[config.mk]
export PLATFORM = asap7
export DESIGN_NAME = spi_luks_target_flat
export DESIGN_NICKNAME = d
export VERILOG_FILES = /design/src/rtl/spi_luks_target_if.sv /design/src/rtl/spi_luks_target.sv /design/src/flat_wrapper.sv
export SDC_FILE = /design/constraint.sdc
export NUM_CORES = 1
export LEC_CHECK = 0
export BUFFER_PORTS_ARGS = -buffer_cell BUFx4_ASAP7_75t_R
export CORE_MARGIN = 1
export CORE_UTILIZATION = 30
export CORNER = TC
export CTS_CLUSTER_DIAMETER = 30
export CTS_CLUSTER_SIZE = 16
export DETAILED_ROUTE_END_ITERATION = 16
export GPL_ROUTABILITY_DRIVEN = 0
export GPL_TIMING_DRIVEN = 0
export MAX_ROUTING_LAYER = M5
export PLACE_DENSITY = 0.6
export SYNTH_ARGS = -nofsm -noshare
export SYNTH_HDL_FRONTEND = slang
export SYNTH_SLANG_ARGS = --single-unit
export TNS_END_PERCENT = 5
[constraint.sdc]
# times in ps, capacitances in fF
create_clock -name clk -period 275 [get_ports clk]
set_input_delay 82.5 -clock clk [delete_from_list [all_inputs] [get_ports clk]]
set_output_delay 82.5 -clock clk [all_outputs]
set_load 3 [all_outputs]
[src/rtl/spi_luks_target_if.sv]
// Bundles the SPI pins and the byte-level RX/TX handshake of spi_luks_target.
// slave: the target's view. master: the view of the SPI master plus the byte client.
interface spi_luks_target_if;
  logic       spi_sclk;
  logic       spi_ss_n;
  logic       spi_mosi;
  logic       spi_miso;
  logic       spi_miso_oe;
  logic [7:0] rx_data;
  logic       rx_valid;
  logic [7:0] tx_data;
  logic       tx_valid;
  logic       tx_ready;
  logic       busy;
  logic       frame_abort;
  logic       tx_underrun;

  modport slave (
    input  spi_sclk, spi_ss_n, spi_mosi, tx_data, tx_valid,
    output spi_miso, spi_miso_oe, rx_data, rx_valid, tx_ready, busy, frame_abort, tx_underrun
  );

  modport master (
    output spi_sclk, spi_ss_n, spi_mosi, tx_data, tx_valid,
    input  spi_miso, spi_miso_oe, rx_data, rx_valid, tx_ready, busy, frame_abort, tx_underrun
  );
endinterface

[src/rtl/spi_luks_target.sv]
// SPI mode-0 target in the clk domain. SCLK/SS/MOSI are oversampled, MOSI bytes are
// deserialised MSB-first and a queued response byte is shifted out on MISO.
// Build option: SPI_LUKS_LOOPBACK_EN -- an empty holding register at a byte start sends the
// last received byte instead of TX_IDLE.
module spi_luks_target #(
  parameter int unsigned SYNC_STAGES = 2,
  parameter logic [7:0]  TX_IDLE     = 8'hFF
) (
  input  logic              clk,
  input  logic              rst,
  spi_luks_target_if.slave  bus_io
);

  typedef enum logic [0:0] {StIdle, StActive} state_e;

  logic [SYNC_STAGES-1:0] sclk_sync_q, ss_sync_q, mosi_sync_q;
  logic                   sclk_prev_q, ss_prev_q;
  logic                   sclk_s, ss_s, mosi_s;
  logic                   sclk_rise, sclk_fall, ss_fall, ss_rise;

  state_e     state_q;
  logic [2:0] bit_cnt_q;
  logic [6:0] rx_shift_q;
  logic [7:0] rx_data_q;
  logic       rx_valid_q;
  logic [7:0] tx_shift_q;
  logic [7:0] hold_q;
  logic       hold_full_q;
  logic       miso_q, oe_q, busy_q, abort_q, underrun_q;

  logic       tx_accept;
  logic [7:0] fill_byte;
  logic [7:0] ld_byte;
  logic       ld_empty;

  assign sclk_s    = sclk_sync_q[SYNC_STAGES-1];
  assign ss_s      = ss_sync_q[SYNC_STAGES-1];
  assign mosi_s    = mosi_sync_q[SYNC_STAGES-1];
  assign sclk_rise = sclk_s & ~sclk_prev_q;
  assign sclk_fall = ~sclk_s & sclk_prev_q;
  assign ss_fall   = ~ss_s & ss_prev_q;
  assign ss_rise   = ss_s & ~ss_prev_q;

  assign tx_accept = bus_io.tx_valid & ~hold_full_q;

`ifdef SPI_LUKS_LOOPBACK_EN
  assign fill_byte = rx_data_q;
`else
  assign fill_byte = TX_IDLE;
`endif

  // Byte for a frame/byte start: holding register, else a same-cycle write, else the filler.
  always_comb begin
    ld_byte  = fill_byte;
    ld_empty = 1'b1;
    if (hold_full_q) begin
      ld_byte  = hold_q;
      ld_empty = 1'b0;
    end else if (tx_accept) begin
      ld_byte  = bus_io.tx_data;
      ld_empty = 1'b0;
    end
  end

  // Synchronisers plus edge-detect registers. SS resets low so a select still held
  // across reset produces no falling edge: the master must re-assert it.
  always_ff @(posedge clk) begin
    if (rst) begin
      sclk_sync_q <= '0;
      ss_sync_q   <= '0;
      mosi_sync_q <= '0;
      sclk_prev_q <= 1'b0;
      ss_prev_q   <= 1'b0;
    end else begin
      sclk_sync_q <= {sclk_sync_q[SYNC_STAGES-2:0], bus_io.spi_sclk};
      ss_sync_q   <= {ss_sync_q[SYNC_STAGES-2:0], bus_io.spi_ss_n};
      mosi_sync_q <= {mosi_sync_q[SYNC_STAGES-2:0], bus_io.spi_mosi};
      sclk_prev_q <= sclk_s;
      ss_prev_q   <= ss_s;
    end
  end

  // Frame FSM with holding register, shifters and registered outputs.
  always_ff @(posedge clk) begin
    if (rst) begin
      state_q     <= StIdle;
      bit_cnt_q   <= 3'd0;
      rx_shift_q  <= '0;
      rx_data_q   <= '0;
      rx_valid_q  <= 1'b0;
      tx_shift_q  <= '0;
      hold_q      <= '0;
      hold_full_q <= 1'b0;
      miso_q      <= 1'b0;
      oe_q        <= 1'b0;
      busy_q      <= 1'b0;
      abort_q     <= 1'b0;
      underrun_q  <= 1'b0;
    end else begin
      rx_valid_q <= 1'b0;
      abort_q    <= 1'b0;
      if (tx_accept) begin
        hold_q      <= bus_io.tx_data;
        hold_full_q <= 1'b1;
      end
      unique case (state_q)
        StIdle: begin
          if (ss_fall) begin
            state_q     <= StActive;
            bit_cnt_q   <= 3'd0;
            oe_q        <= 1'b1;
            busy_q      <= 1'b1;
            tx_shift_q  <= ld_byte;
            miso_q      <= ld_byte[7];
            hold_full_q <= 1'b0;
            underrun_q  <= ld_empty;
          end
        end
        StActive: begin
          if (ss_rise) begin
            // Release wins over any coincident SCLK edge; the holding register survives.
            state_q   <= StIdle;
            oe_q      <= 1'b0;
            busy_q    <= 1'b0;
            miso_q    <= 1'b0;
            abort_q   <= (bit_cnt_q != 3'd0);
            bit_cnt_q <= 3'd0;
          end else if (sclk_rise) begin
            rx_shift_q <= {rx_shift_q[5:0], mosi_s};
            bit_cnt_q  <= bit_cnt_q + 3'd1;
            if (bit_cnt_q == 3'd7) begin
              rx_data_q  <= {rx_shift_q, mosi_s};
              rx_valid_q <= 1'b1;
            end
          end else if (sclk_fall) begin
            if (bit_cnt_q != 3'd0) begin
              tx_shift_q <= {tx_shift_q[6:0], 1'b0};
              miso_q     <= tx_shift_q[6];
            end else begin
              // Byte boundary: next response byte.
              tx_shift_q  <= ld_byte;
              miso_q      <= ld_byte[7];
              hold_full_q <= 1'b0;
              if (ld_empty) underrun_q <= 1'b1;
            end
          end
        end
        default: state_q <= StIdle;
      endcase
    end
  end

  assign bus_io.spi_miso    = miso_q;
  assign bus_io.spi_miso_oe = oe_q;
  assign bus_io.rx_data     = rx_data_q;
  assign bus_io.rx_valid    = rx_valid_q;
  assign bus_io.tx_ready    = ~hold_full_q;
  assign bus_io.busy        = busy_q;
  assign bus_io.frame_abort = abort_q;
  assign bus_io.tx_underrun = underrun_q;

endmodule

[src/flat_wrapper.sv]
// flat-port wrapper written by rule: the top's interface ports become plain ports
module spi_luks_target_flat 
#(
  parameter int unsigned SYNC_STAGES = 2,
  parameter logic [7:0]  TX_IDLE     = 8'hFF
)
  (clk, rst, bus_io_spi_sclk, bus_io_spi_ss_n, bus_io_spi_mosi, bus_io_tx_data, bus_io_tx_valid, bus_io_spi_miso, bus_io_spi_miso_oe, bus_io_rx_data, bus_io_rx_valid, bus_io_tx_ready, bus_io_busy, bus_io_frame_abort, bus_io_tx_underrun);
  spi_luks_target_if bus_io_i ();
  input  logic clk;
  input  logic rst;
  input wire logic [$bits(bus_io_i.spi_sclk)-1:0] bus_io_spi_sclk;
  input wire logic [$bits(bus_io_i.spi_ss_n)-1:0] bus_io_spi_ss_n;
  input wire logic [$bits(bus_io_i.spi_mosi)-1:0] bus_io_spi_mosi;
  input wire logic [$bits(bus_io_i.tx_data)-1:0] bus_io_tx_data;
  input wire logic [$bits(bus_io_i.tx_valid)-1:0] bus_io_tx_valid;
  output wire logic [$bits(bus_io_i.spi_miso)-1:0] bus_io_spi_miso;
  output wire logic [$bits(bus_io_i.spi_miso_oe)-1:0] bus_io_spi_miso_oe;
  output wire logic [$bits(bus_io_i.rx_data)-1:0] bus_io_rx_data;
  output wire logic [$bits(bus_io_i.rx_valid)-1:0] bus_io_rx_valid;
  output wire logic [$bits(bus_io_i.tx_ready)-1:0] bus_io_tx_ready;
  output wire logic [$bits(bus_io_i.busy)-1:0] bus_io_busy;
  output wire logic [$bits(bus_io_i.frame_abort)-1:0] bus_io_frame_abort;
  output wire logic [$bits(bus_io_i.tx_underrun)-1:0] bus_io_tx_underrun;
  assign bus_io_i.spi_sclk = bus_io_spi_sclk;
  assign bus_io_i.spi_ss_n = bus_io_spi_ss_n;
  assign bus_io_i.spi_mosi = bus_io_spi_mosi;
  assign bus_io_i.tx_data = bus_io_tx_data;
  assign bus_io_i.tx_valid = bus_io_tx_valid;
  assign bus_io_spi_miso = bus_io_i.spi_miso;
  assign bus_io_spi_miso_oe = bus_io_i.spi_miso_oe;
  assign bus_io_rx_data = bus_io_i.rx_data;
  assign bus_io_rx_valid = bus_io_i.rx_valid;
  assign bus_io_tx_ready = bus_io_i.tx_ready;
  assign bus_io_busy = bus_io_i.busy;
  assign bus_io_frame_abort = bus_io_i.frame_abort;
  assign bus_io_tx_underrun = bus_io_i.tx_underrun;
  spi_luks_target #(.SYNC_STAGES(SYNC_STAGES), .TX_IDLE(TX_IDLE)) u_core (.clk(clk), .rst(rst), .bus_io(bus_io_i));
endmodule
* Yosys cells after proc, flatten, opt, wreduce, memory -nomap -nowiden *
Cells that the tools add are included.

storage, ports and cells
  register bits = 48
  output and inout port bits = 15
  logic and storage cells = 93
  input bits = 14

cells by class
  eq/ne operators = 11
  bitwise logic cells = 13
  add/sub/neg operators = 1
  mux-type cells = 41
  reduce and logical (&&, ||, !) cells = 10

operator list
  kind                 count
  $mux 7               5
  $mux 1               24
  $mux 8               2
  $pmux 7 s2           1
  $pmux 1 s2           5
  $mux 3               3
  $ne 2x2->1 const B   4
  $not 1->1            8
  $reduce_and 4->1     2
  $ne 2x1->1 const B   3
  $ne 3x1->1 const B   2
  $pmux 3 s2           1
  $reduce_and 3->1     2
  $reduce_and 6->1     1
  $and 1x1->1          5
  $reduce_and 2->1     2
  $reduce_or 4->1      1
  $add 3x1->3 const B  1
  $eq 3x3->1 const B   1
  $ne 3x3->1 const B   1
  $reduce_bool 3->1    1
  $reduce_or 3->1      1

* Depth between registers and ports, before layout *
Gate-level depths: netlist of run 1.

  depth in word-level cells = 10
  depth in mapped cells = 8
  depth with buffers taken out = 5

* Least setup slack after synthesis of run 1 *
OpenSTA, ideal clock, no wires.

  path kind = flip-flop to flip-flop
  start = reg u_core.hold_full_q
  end = reg u_core.tx_shift_q[0]
  arrival time = 239.7 ps
  data required time = 253.4 ps
  buffers on the path = 2
  setup slack = 13.7 ps
  setup time = 21.6 ps
  stages on the path, launching flop included = 8
  period minus slack after synthesis = 261.3 ps
  cell sequence = DFFHQNx1 -> BUFx2 -> NAND2x1 -> BUFx3 -> NOR2x1 -> AO21x1 -> OR3x1 -> AOI21x1

on the way
  cells in the longest elaborated chain, start to end = 9
  elaborated cells on any way between the ends = 10
  classes of those cells = mux (8); bitwise (2)

RTL lines
  what                    line                    source
  start, declared         spi_luks_target.sv:28   logic hold_full_q;
  start signal, assigned  spi_luks_target.sv:93   hold_full_q <= 1'b0;
  start signal, assigned  spi_luks_target.sv:104  hold_full_q <= 1'b1;
  start signal, assigned  spi_luks_target.sv:115  hold_full_q <= 1'b0;
  $not 1->1               spi_luks_target.sv:44   assign tx_accept = bus_io.tx_valid & ~hold_full_q;
  $and 1x1->1             spi_luks_target.sv:44
  $mux 8                  spi_luks_target.sv:59   end else if (tx_accept) begin
  $mux 8 (*)              spi_luks_target.sv:56   if (hold_full_q) begin
  $mux 7                  spi_luks_target.sv:136  if (bit_cnt_q != 3'd0) begin
  $mux 7                  spi_luks_target.sv:135  end else if (sclk_fall) begin
  $mux 7                  spi_luks_target.sv:128  end else if (sclk_rise) begin
  $mux 7                  spi_luks_target.sv:120  if (ss_rise) begin
  $pmux 7 s2 (*)          spi_luks_target.sv:106  unique case (state_q)
  end signal, assigned    spi_luks_target.sv:113  tx_shift_q <= ld_byte;
  end signal, assigned    spi_luks_target.sv:137  tx_shift_q <= {tx_shift_q[6:0], 1'b0};
  end signal, assigned    spi_luks_target.sv:141  tx_shift_q <= ld_byte;
  end, declared           spi_luks_target.sv:26   logic [7:0] tx_shift_q;

Every way passes the cells marked *; elsewhere a longest branch is shown, timed or not. The select of a mux whose other input is x is not followed.
A chain may end at the register's enable or synchronous reset.

* Worst setup path in the final report of run 1 *
  start = reg u_core.state_q
  end = reg u_core.bit_cnt_q[1]

on the way
  cells in the longest elaborated chain, start to end = 3
  elaborated cells on any way between the ends = 5
  classes of those cells = eq/ne (2); mux (1); bitwise (1); reduce/logical (1)

RTL lines
  what                               line                    source
  start, declared                    spi_luks_target.sv:21   state_e state_q;
  start signal, assigned             spi_luks_target.sv:86   state_q <= StIdle;
  start signal, assigned             spi_luks_target.sv:109  state_q <= StActive;
  start signal, assigned             spi_luks_target.sv:122  state_q <= StIdle;
  $not 1->1                          spi_luks_target.sv:106
  $ne 2x1->1 (no source line)        --
  $reduce_and 2->1 (no source line)  --
  end signal, assigned               spi_luks_target.sv:130  bit_cnt_q <= bit_cnt_q + 3'd1;
  end, declared                      spi_luks_target.sv:22   logic [2:0] bit_cnt_q;

Several ways; a longest one is shown, not always the timed one.

==> results.toml, run 1 <==
[placed_design]
dp.final_hpwl_um = 394
placed_cell_area_sq_um = 36.2
pre_cts_slack_ps = -3.62
placement.io_buffers = 28

[timing]
hold_violations = 0
finalWorstSetupSlack_ps = 10.7
setup-violations-final = 0
max_slew.worst_pin.slew_ps = 69.3
worst_slew_margin_rel_pct = 78.3
period_minus_slack_ps = 264
rsz0062_at_grt = "false"
report.final.slew_viol_count = 0
skew_ps = 5.29
final_min_period_over_clock_period_pct = 96.1
max_clock_freq_ghz = 3.78
hold_slack_ps = 41.9

[clock_tree]
clock_sink_count = 48
postCtsSetupBuffers = 0
cts_inserted_buffers = 5
cts_root_buf = "BUFx2"
clk_pin_slew_ps = 39
cts_tree = "built"
ctsHtreeMaxLevel = 2
clock_tree.buffer_depth = 2
clkLatencyLatePin_ps = 56

[floorplanning]
design.die.area_sq_um = 149
std_cell_rows = 37
die_outline_width_um = 12.2
core_region_area_sq_um = 101
pin_count = 29
initial_standard_cell_utilization_of_the_core_pct = 30.7
overall_die_height_um = 12.2

[power_and_ir_drop]
ir_drop_mv = 3.00
power-per-cell-area_nw_per_um2 = 9870
static-leakage-power_uw = 0.0347

[detailed_routing]
avgViaCountPerCell = 5.83
routed-via-count = 2016
dr.pass1.iters = 2
number_of_drc_markers_in_iteration_0 = 46
drt.antenna.violating_nets = 0
drc = 0
wl_per_cell_um = 1.55
totalWireLength_um = 536

[critical_path]
crit_arrival_ps = 307
crit_path_end_kind = "flop"
timing.setup.critical_path_class = "flop to flop"
critical_path_peak_fanout = 10
worst-r2r-setup-slack_ps = 11
timing.critical_path.from_type = "flop"
crit_required_ps = 317

[logic_synthesis]
synthDistinctLibCells = 30
yosysSeqAreaShare_pct = 44.9
synth_cells = 237
synth_area_leaders = "DFFHQNx1 45%, OA211x2 11%, NAND2x1 9.8%, INVx1 6.0%, OA222x2 3.9%"
synth_largest_area_cell = "DFFHQNx1"
post_synth.cell_area_avg_sq_um = 0.131
syn-num-nets = 251
synth_top_cell_area_share_pct = 44.9
synth_seq_cells = 48
synth_area_sq_um = 31.2
yosys_warnings = 1

[finish]
drive_above_1_share_pct = 39.7
final_cell_area_sq_um = 36.9
antenna_cells = 0
layout_overhead_on_the_synthesized_area_pct = 18.3
design.final.nets = 286

[global_route]
gr-usage-all-layers_pct = 5.88
grt_start_max_net_pins = 14
globalRouteOverflowTotal = 0
number_of_global_route_vias_before_repair = 1919
grt_pass1_wl_um = 867

[hold_path]
hold_path.class = "input port to flop"

[job]
max_cap_viol_count = 0

[status]
status = "complete, no violations"
## final timing paths
path / start / endpoint / cells after the start
worst max register to register: u_core.state_q$_SDFF_PP0_ / u_core.bit_cnt_q[1]$_SDFFE_PP0P_ / 6
worst max-delay path: u_core.state_q$_SDFF_PP0_ / u_core.bit_cnt_q[1]$_SDFFE_PP0P_ / 6
worst min-delay path: rst / u_core.ss_prev_q$_SDFF_PP0_ / 2
worst min register to register: u_core.mosi_sync_q[0]$_SDFF_PP0_ / u_core.mosi_sync_q[1]$_SDFF_PP0_ / 1
## where the power goes
group          switching, uW  leakage [uW]  internal [uW]  total, uW
registers               4.29        0.0106            212        217
logic                   22.0        0.0234           24.9       47.0
clock network           63.0      0.000716           37.4        100
## synthesized netlist by cell type (all sizes together)
master  number
OR4          2
AOI211       1
NOR3         1
AO22         1
OR5          1
AOI21        3
INV         44
AND5         1
MAJ          1
OA221        1
NAND2       35
AND3         2
OAI21        2
DFFHQN      48
OA222        7
BUF         16
AO21        12
XNOR2        1
OA211       29
OA21         5
OR2          2
AND4         2
AND2         7
OR3          3
NOR2        10
## repair_timing
action | 4_1_cts | 5_1_grt
gates resized for setup | 0 | 1
hold buffers | 0 | 0
setup endpoints to repair | 0 | 2
hold endpoints to repair | 0 | 0
## layer usage
metal  vias up  global-route usage (%)  routed length [um]
M1         855                       -                   -
M2        1061                    11.2                 250
M3          82                    7.95                 229
M4          18                    1.60                  36
M5           0                    1.52                  19
M6           0                       -                   0
M7           -                       -                   0
## critical path: stages, from the launching register on
cell	delay, ps
DFFHQNx1	70
BUFx2	41
NOR2x1	22
NAND2x1	14
OA211x2	42
OR5x1	52
OAI21x1	10
## registers in the layout (all words and copies together) (netlist names), 2 cells and up
register / count
u_core.ss_sync_q: 2
u_core.bus_io.rx_data: 8
u_core.sclk_sync_q: 2
u_core.tx_shift_q: 7
u_core.bit_cnt_q: 3
u_core.hold_q: 8
u_core.mosi_sync_q: 2
u_core.rx_shift_q: 7
## cell type report
type	instances	area, sq um
sequential	48	14.0
fill	501	64.5
clock buffer	7	0.642
buffer	16	1.43
inverter	44	1.95
multi-input combinational	129	13.8
timing repair buffer	28	2.86
tap	74	2.16
## metrics by stage
stage / util, % / setup TNS, ps / instances / total power, uW
floorplan: - / 0 / 237 / 261
finish: 36.4 / 0 / 346 / 364
global placement: 35.7 / -2.64 / 339 / 273
global route: 36.4 / 0 / 346 / 376
CTS: 36.3 / 0 / 346 / 367
detailed placement: 35.7 / -3.62 / 339 / 273
## kinds of logic after synthesis
logic type,after synthesis,synth area share (%)
DFF,48,44.9
xor gates and xnor gates,1,0.515
adders and majority gates,1,0.468
and+or+nand+nor,66,19.8
buffers and inverters,60,10.9
AOI/OAI and AO/OA,61,23.4
## cell usage in the layout (no fill, tap or decap)
| cell | count |
|---|---|
| BUFx6f | 3 |
| OA221x2 | 1 |
| AND4x1 | 1 |
| BUFx2 | 16 |
| OR5x1 | 1 |
| OA21x2 | 5 |
| BUFx4 | 28 |
| OR2x2 | 1 |
| NAND2x1 | 34 |
| OR3x1 | 3 |
| XNOR2x2 | 1 |
| NOR3x1 | 1 |
| AO21x1 | 12 |
| AOI21x1 | 3 |
| AND4x2 | 1 |
| NAND2x2 | 1 |
| BUFx3 | 3 |
| OR4x1 | 2 |
| OA222x2 | 7 |
| OAI21x1 | 2 |
| AND3x1 | 2 |
| AND2x2 | 7 |
| OR2x4 | 1 |
| INVx1 | 43 |
| AND5x2 | 1 |
| INVx3 | 1 |
| MAJx3 | 1 |
| DFFHQNx1 | 48 |
| OA211x2 | 29 |
| BUFx10 | 1 |
| NOR2x1 | 10 |
| AO22x1 | 1 |
| AOI211x1 | 1 |
(Power assumes the default switching activity.)
==> inputs of run 2 (changes only) <==
--- a/config.mk
+++ b/config.mk
@@ -14,7 +14,6 @@
 export DETAILED_ROUTE_END_ITERATION = 16
 export GPL_ROUTABILITY_DRIVEN = 0
 export GPL_TIMING_DRIVEN = 0
-export MAX_ROUTING_LAYER = M5
 export PLACE_DENSITY = 0.6
 export SYNTH_ARGS = -nofsm -noshare
 export SYNTH_HDL_FRONTEND = slang
==> results.toml, run 2 (synthesis results as in run 1) <==
[timing]
worst_slew_margin_rel_pct = 78.7
max_clock_freq_ghz = 3.78
setup-violations-final = 0
hold_violations = 0
max_slew.worst_pin.slew_ps = 68.1
final_min_period_over_clock_period_pct = 96.2
report.final.slew_viol_count = 0
rsz0062_at_grt = "false"
finalWorstSetupSlack_ps = 10.4
finalSetupTns_ps = 0
period_minus_slack_ps = 265
skew_ps = 5.15

[finish]
final-seq-area_sq_um = 14.0
antenna_cells = 0
layout.filler_cells = 501
most-common-layout-cells = "48 x DFFHQNx1, 43 x INVx1, 34 x NAND2x1, 29 x OA211x2, 28 x BUFx4"
drive_above_1_share_pct = 39.7
mostFrequentLayoutCell = "DFFHQNx1"
layout_overhead_on_the_synthesized_area_pct = 18.3
design.final.nets = 286
multi_input_area_sq_um = 13.8

[critical_path]
worst_path_max_delay_cell = "DFFHQNx1"
worst_r2r_path_depth = 8
crit_path_end_kind = "flop"
crit_arrival_ps = 306
critical_path.n_buffers_inverters = 3
cpPeakStageDelay_ps = 57
critical-path-top-cell-by-count = "BUFx3"
timing.critical_path.from_type = "flop"
timing.setup.critical_path_class = "flop to flop"
timing.critical_path.cells = "BUFx3, NAND2x1, OR2x4, OA21x2, BUFx3, BUFx6f, OR3x1, AOI21x1"
timing.critical_path.depth = 8
crit_required_ps = 317
cp_top_family = "simple AND/OR/NAND/NOR gates"
critical_path_peak_fanout = 10

[clock_tree]
clkLatencyLatePin_ps = 56
clock_sink_count = 48
cts_tree = "built"
cts_hold_buffers = 0
ctsHtreeMaxLevel = 2
cts_root_buf = "BUFx2"
clock_tree.buffer_depth = 2
clk_pin_slew_ps = 39
cts_inserted_buffers = 5

[power_and_ir_drop]
clkPwrFrac_pct = 27.6
power.combinational.fraction_pct = 12.9
power_switching_share_pct = 24.6
static-leakage-power_uw = 0.0347
seq_power_share_pct = 59.5
cellInternalPower_uw = 275
power-per-cell-area_nw_per_um2 = 9880
ir_drop_mv = 3.00
net-switching-power_uw = 89.5

[global_route]
grt_pass1_wl_um = 865
gr-usage-all-layers_pct = 4.51
globalRouteOverflowTotal = 0
number_of_global_route_vias_before_repair = 1919
grt_start_max_net_pins = 14

[detailed_routing]
wl_per_cell_um = 1.56
m4RoutedLength_um = 51
number_of_drc_markers_in_iteration_0 = 50
route.layer.m2.wl_um = 234
m3WireLength_um = 237
avgViaCountPerCell = 5.89
drc = 0
routed-via-count = 2038
drt.antenna.violating_nets = 0
totalWireLength_um = 539
dr.pass1.iters = 3

[placed_design]
dp.final_hpwl_um = 394
pre_cts_slack_ps = -3.57
placement.io_buffers = 28

[floorplanning]
initial_standard_cell_utilization_of_the_core_pct = 30.7
die_outline_width_um = 12.2
pin_count = 29
design.die.area_sq_um = 149
overall_die_height_um = 12.2
std_cell_rows = 37
core_region_area_sq_um = 101

[job]
max_cap_viol_count = 0

[hold_path]
hold_path.class = "input port to flop"
hold_depth = 2

[status]
status = "complete, no violations"
-- run 2: area by class of cell --
class | count | share of cell area, %
clock buffer | 7 | 1.74
tap | 74 | 5.85
multi-input combinational | 129 | 37.5
inverter | 44 | 5.30
timing repair buffer | 28 | 7.75
buffer | 16 | 3.88
sequential | 48 | 38.0
-- run 2: power groups by stage --
stage / combinational [uW] / sequential (uW) / clock [uW]
6_report: 47.1 / 217 / 101
3_5_place_dp: 46.8 / 226 / 0
2_1_floorplan: 35.3 / 226 / 0
3_3_place_gp: 46.5 / 226 / 0
5_1_grt: 49.5 / 217 / 109
4_1_cts: 47.0 / 217 / 103
-- run 2: layer usage --
metal  GRT usage, %  vias up  part of all wire (%)
M4             2.03       17                   9.5
M3             8.04       84                    44
M2             10.8     1082                    43
M1                -      855                     -
M6                0        0                     0
M5             1.41        0                   2.8
M7                0        -                     0
-- run 2: repair_timing --
action                     4_1_cts  5_1_grt
setup buffers                    0        0
gates resized for setup          0        1
setup endpoints to repair        0        2
-- run 2: worst paths after layout --
| kind | start | endpoint | slack (ps) |
|---|---|---|---|
| worst min-delay path | rst | u_core.ss_prev_q$_SDFF_PP0_ | 42 |
| worst min register to register | u_core.mosi_sync_q[0]$_SDFF_PP0_ | u_core.mosi_sync_q[1]$_SDFF_PP0_ | 43 |
| worst max-delay path | u_core.ss_sync_q[1]$_SDFF_PP0_ | u_core.tx_shift_q[0]$_SDFFE_PP0P_ | 10 |
| worst max register to register | u_core.ss_sync_q[1]$_SDFF_PP0_ | u_core.tx_shift_q[0]$_SDFFE_PP0P_ | 10 |
-- run 2: stage by stage --
step	cells	area, sq um	hold slack (ps)	utilization (%)	power, uW
detailed placement	339	36.2	49.2	35.7	273
global placement	339	36.2	49.0	35.7	273
floorplan	237	31.2	48.9	-	261
CTS	346	36.8	40.0	36.3	367
finish	346	36.9	41.8	36.4	364
global route	346	36.9	38.8	36.4	376
-- run 2: worst reg2reg max path: cells and delay by family (launching register included) --
kind                   cells  stage delay, ps
and+or+nand+nor            3              87
AOI/OAI and AO/OA          2              32
buffers and inverters      3              76
DFF                        1              57
==> inputs of run 3 (changes only) <==
--- a/config.mk
+++ b/config.mk
@@ -15,6 +15,7 @@
 export GPL_ROUTABILITY_DRIVEN = 0
 export GPL_TIMING_DRIVEN = 0
 export PLACE_DENSITY = 0.6
+export REMOVE_ABC_BUFFERS = 1
 export SYNTH_ARGS = -nofsm -noshare
 export SYNTH_HDL_FRONTEND = slang
 export SYNTH_SLANG_ARGS = --single-unit
==> constraint.sdc (replaced) <==
# times in ps, capacitances in fF
create_clock -name clk -period 261 [get_ports clk]
set_input_delay 78.3 -clock clk [delete_from_list [all_inputs] [get_ports clk]]
set_output_delay 78.3 -clock clk [all_outputs]
set_load 3 [all_outputs]
==> results.toml, run 3 (synthesis results as in run 1) <==
[status]
status = "complete, no violations"

[clock_tree]
cts_tree = "built"
cts_inserted_buffers = 5
ctsHtreeMaxLevel = 2
clk_pin_slew_ps = 43
clock_sink_count = 48
clkLatencyLatePin_ps = 57
cts_root_buf = "BUFx2"
clock_tree.buffer_depth = 2

[finish]
antenna_cells = 0
final_non_filler_cell_total = 337
most-common-layout-cells = "44 x DFFHQNx1, 43 x INVx1, 34 x NAND2x1, 29 x OA211x2, 28 x BUFx4"
fin_util_pct = 36.1
design.final.nets = 276
drive_above_1_share_pct = 39.9
mostFrequentLayoutCell = "DFFHQNx1"
layout_overhead_on_the_synthesized_area_pct = 17.4

[detailed_routing]
m4RoutedLength_um = 33
drt.antenna.violating_nets = 0
avgViaCountPerCell = 5.84
route.layer.m2.wl_um = 218
totalWireLength_um = 490
routed-via-count = 1969
m3WireLength_um = 227
dr.pass1.iters = 2
wl_per_cell_um = 1.45
number_of_drc_markers_in_iteration_0 = 40
drc = 0

[critical_path]
timing.setup.critical_path_class = "flop to flop"
cpPeakStageDelay_ps = 80
worst_path_max_delay_cell = "DFFHQNx2"
critical_path_peak_fanout = 15
crit_arrival_ps = 297
critical_path.n_buffers_inverters = 1
crit_path_end_kind = "flop"
cp_top_family = "compound AO/OA/AOI/OAI gates"
timing.critical_path.from_type = "flop"
crit_required_ps = 302
timing.critical_path.cells = "INVx1, AO21x1, OA21x2, OR4x1, AOI21x1"

[power_and_ir_drop]
power.combinational.fraction_pct = 11.5
static-leakage-power_uw = 0.0346
seq_power_share_pct = 57.0
clkPwrFrac_pct = 31.6
cellInternalPower_uw = 307
ir_drop_mv = 2.76
power-per-cell-area_nw_per_um2 = 11000
power_switching_share_pct = 23.7
net-switching-power_uw = 95.6

[timing]
final_min_period_over_clock_period_pct = 98.2
max_clock_freq_ghz = 3.90
worst_slew_margin_rel_pct = 32.8
max_slew.worst_pin.slew_ps = 215
period_minus_slack_ps = 256
report.final.slew_viol_count = 0
setup-violations-final = 0
finalSetupTns_ps = 0
rsz0062_at_grt = "true"
hold_violations = 0
skew_ps = 5.16

[global_route]
grt_start_max_net_pins = 37
globalRouteOverflowTotal = 0
gr-usage-all-layers_pct = 4.32
number_of_global_route_vias_before_repair = 1879
grt_pass1_wl_um = 843

[floorplanning]
design.die.area_sq_um = 149
die_outline_width_um = 12.2
initial_standard_cell_utilization_of_the_core_pct = 30.7
overall_die_height_um = 12.2
core_region_area_sq_um = 101
pin_count = 29
std_cell_rows = 37

[placed_design]
dp.final_hpwl_um = 326
placement.io_buffers = 28
placedCellCount = 323

[hold_path]
hold_path.class = "input port to flop"

[job]
max_cap_viol_count = 0
run 3: final timing paths:
path / slack, ps / to / cells after the start / from
min reg2reg: 48 / u_core.sclk_sync_q[1]$_SDFF_PP0_ / 1 / u_core.sclk_sync_q[0]$_SDFF_PP0_
max: 5 / u_core.bus_io.tx_underrun$_SDFFE_PP0P_ / 5 / u_core.ss_sync_q[1]$_SDFF_PP0_
max reg2reg: 5 / u_core.bus_io.tx_underrun$_SDFFE_PP0P_ / 5 / u_core.ss_sync_q[1]$_SDFF_PP0_
min: 39 / u_core.sclk_sync_q[0]$_SDFF_PP0_ / 2 / bus_io_spi_sclk
run 3: cell type report:
type,instances,area (sq um)
fill,499,64.8
sequential,48,14.1
multi-input combinational,129,14.0
timing repair buffer,34,3.56
tap,74,2.16
inverter,44,1.95
clock buffer,8,0.889
run 3: layer usage:
layer  up-vias  GRT usage (%)  part of all wire [%]
M5           0           1.22                   2.2
M7           -              0                     0
M6           0              0                     0
M4          18           1.82                   6.7
M3          62           8.16                    46
M2        1053           9.96                    44
M1         836              -                     -
run 3: repair_timing:
item	CTS	global route
endpoints found under the hold margin	0	0
hold buffers	0	0
cloned	0	0
setup buffers	4	2
endpoints found under the setup margin	35	11
pin swaps	1	2
resized for setup	7	1
run 3: power by group through the flow:
stage / Sequential (uW) / Clock [uW] / Combinational, uW
after floorplan: 240 / 0 / 31.3
after global placement: 240 / 0 / 43.1
after detailed placement: 240 / 0 / 43.3
after CTS: 230 / 131 / 46.3
after global routing: 230 / 136 / 48.9
final: 230 / 127 / 46.2
run 3: through the flow:
step                      hold slack [ps]  setup WS (ps)  instance area (sq um)  total power [uW]
after global routing                 34.9          -2.34                   36.6               415
after floorplan                      47.7          -40.5                   29.7               271
after detailed placement             49.2          -61.0                   34.7               284
final                                39.5           4.67                   36.6               403
after CTS                            37.6           1.71                   36.2               407
after global placement               49.0          -59.2                   34.7               283
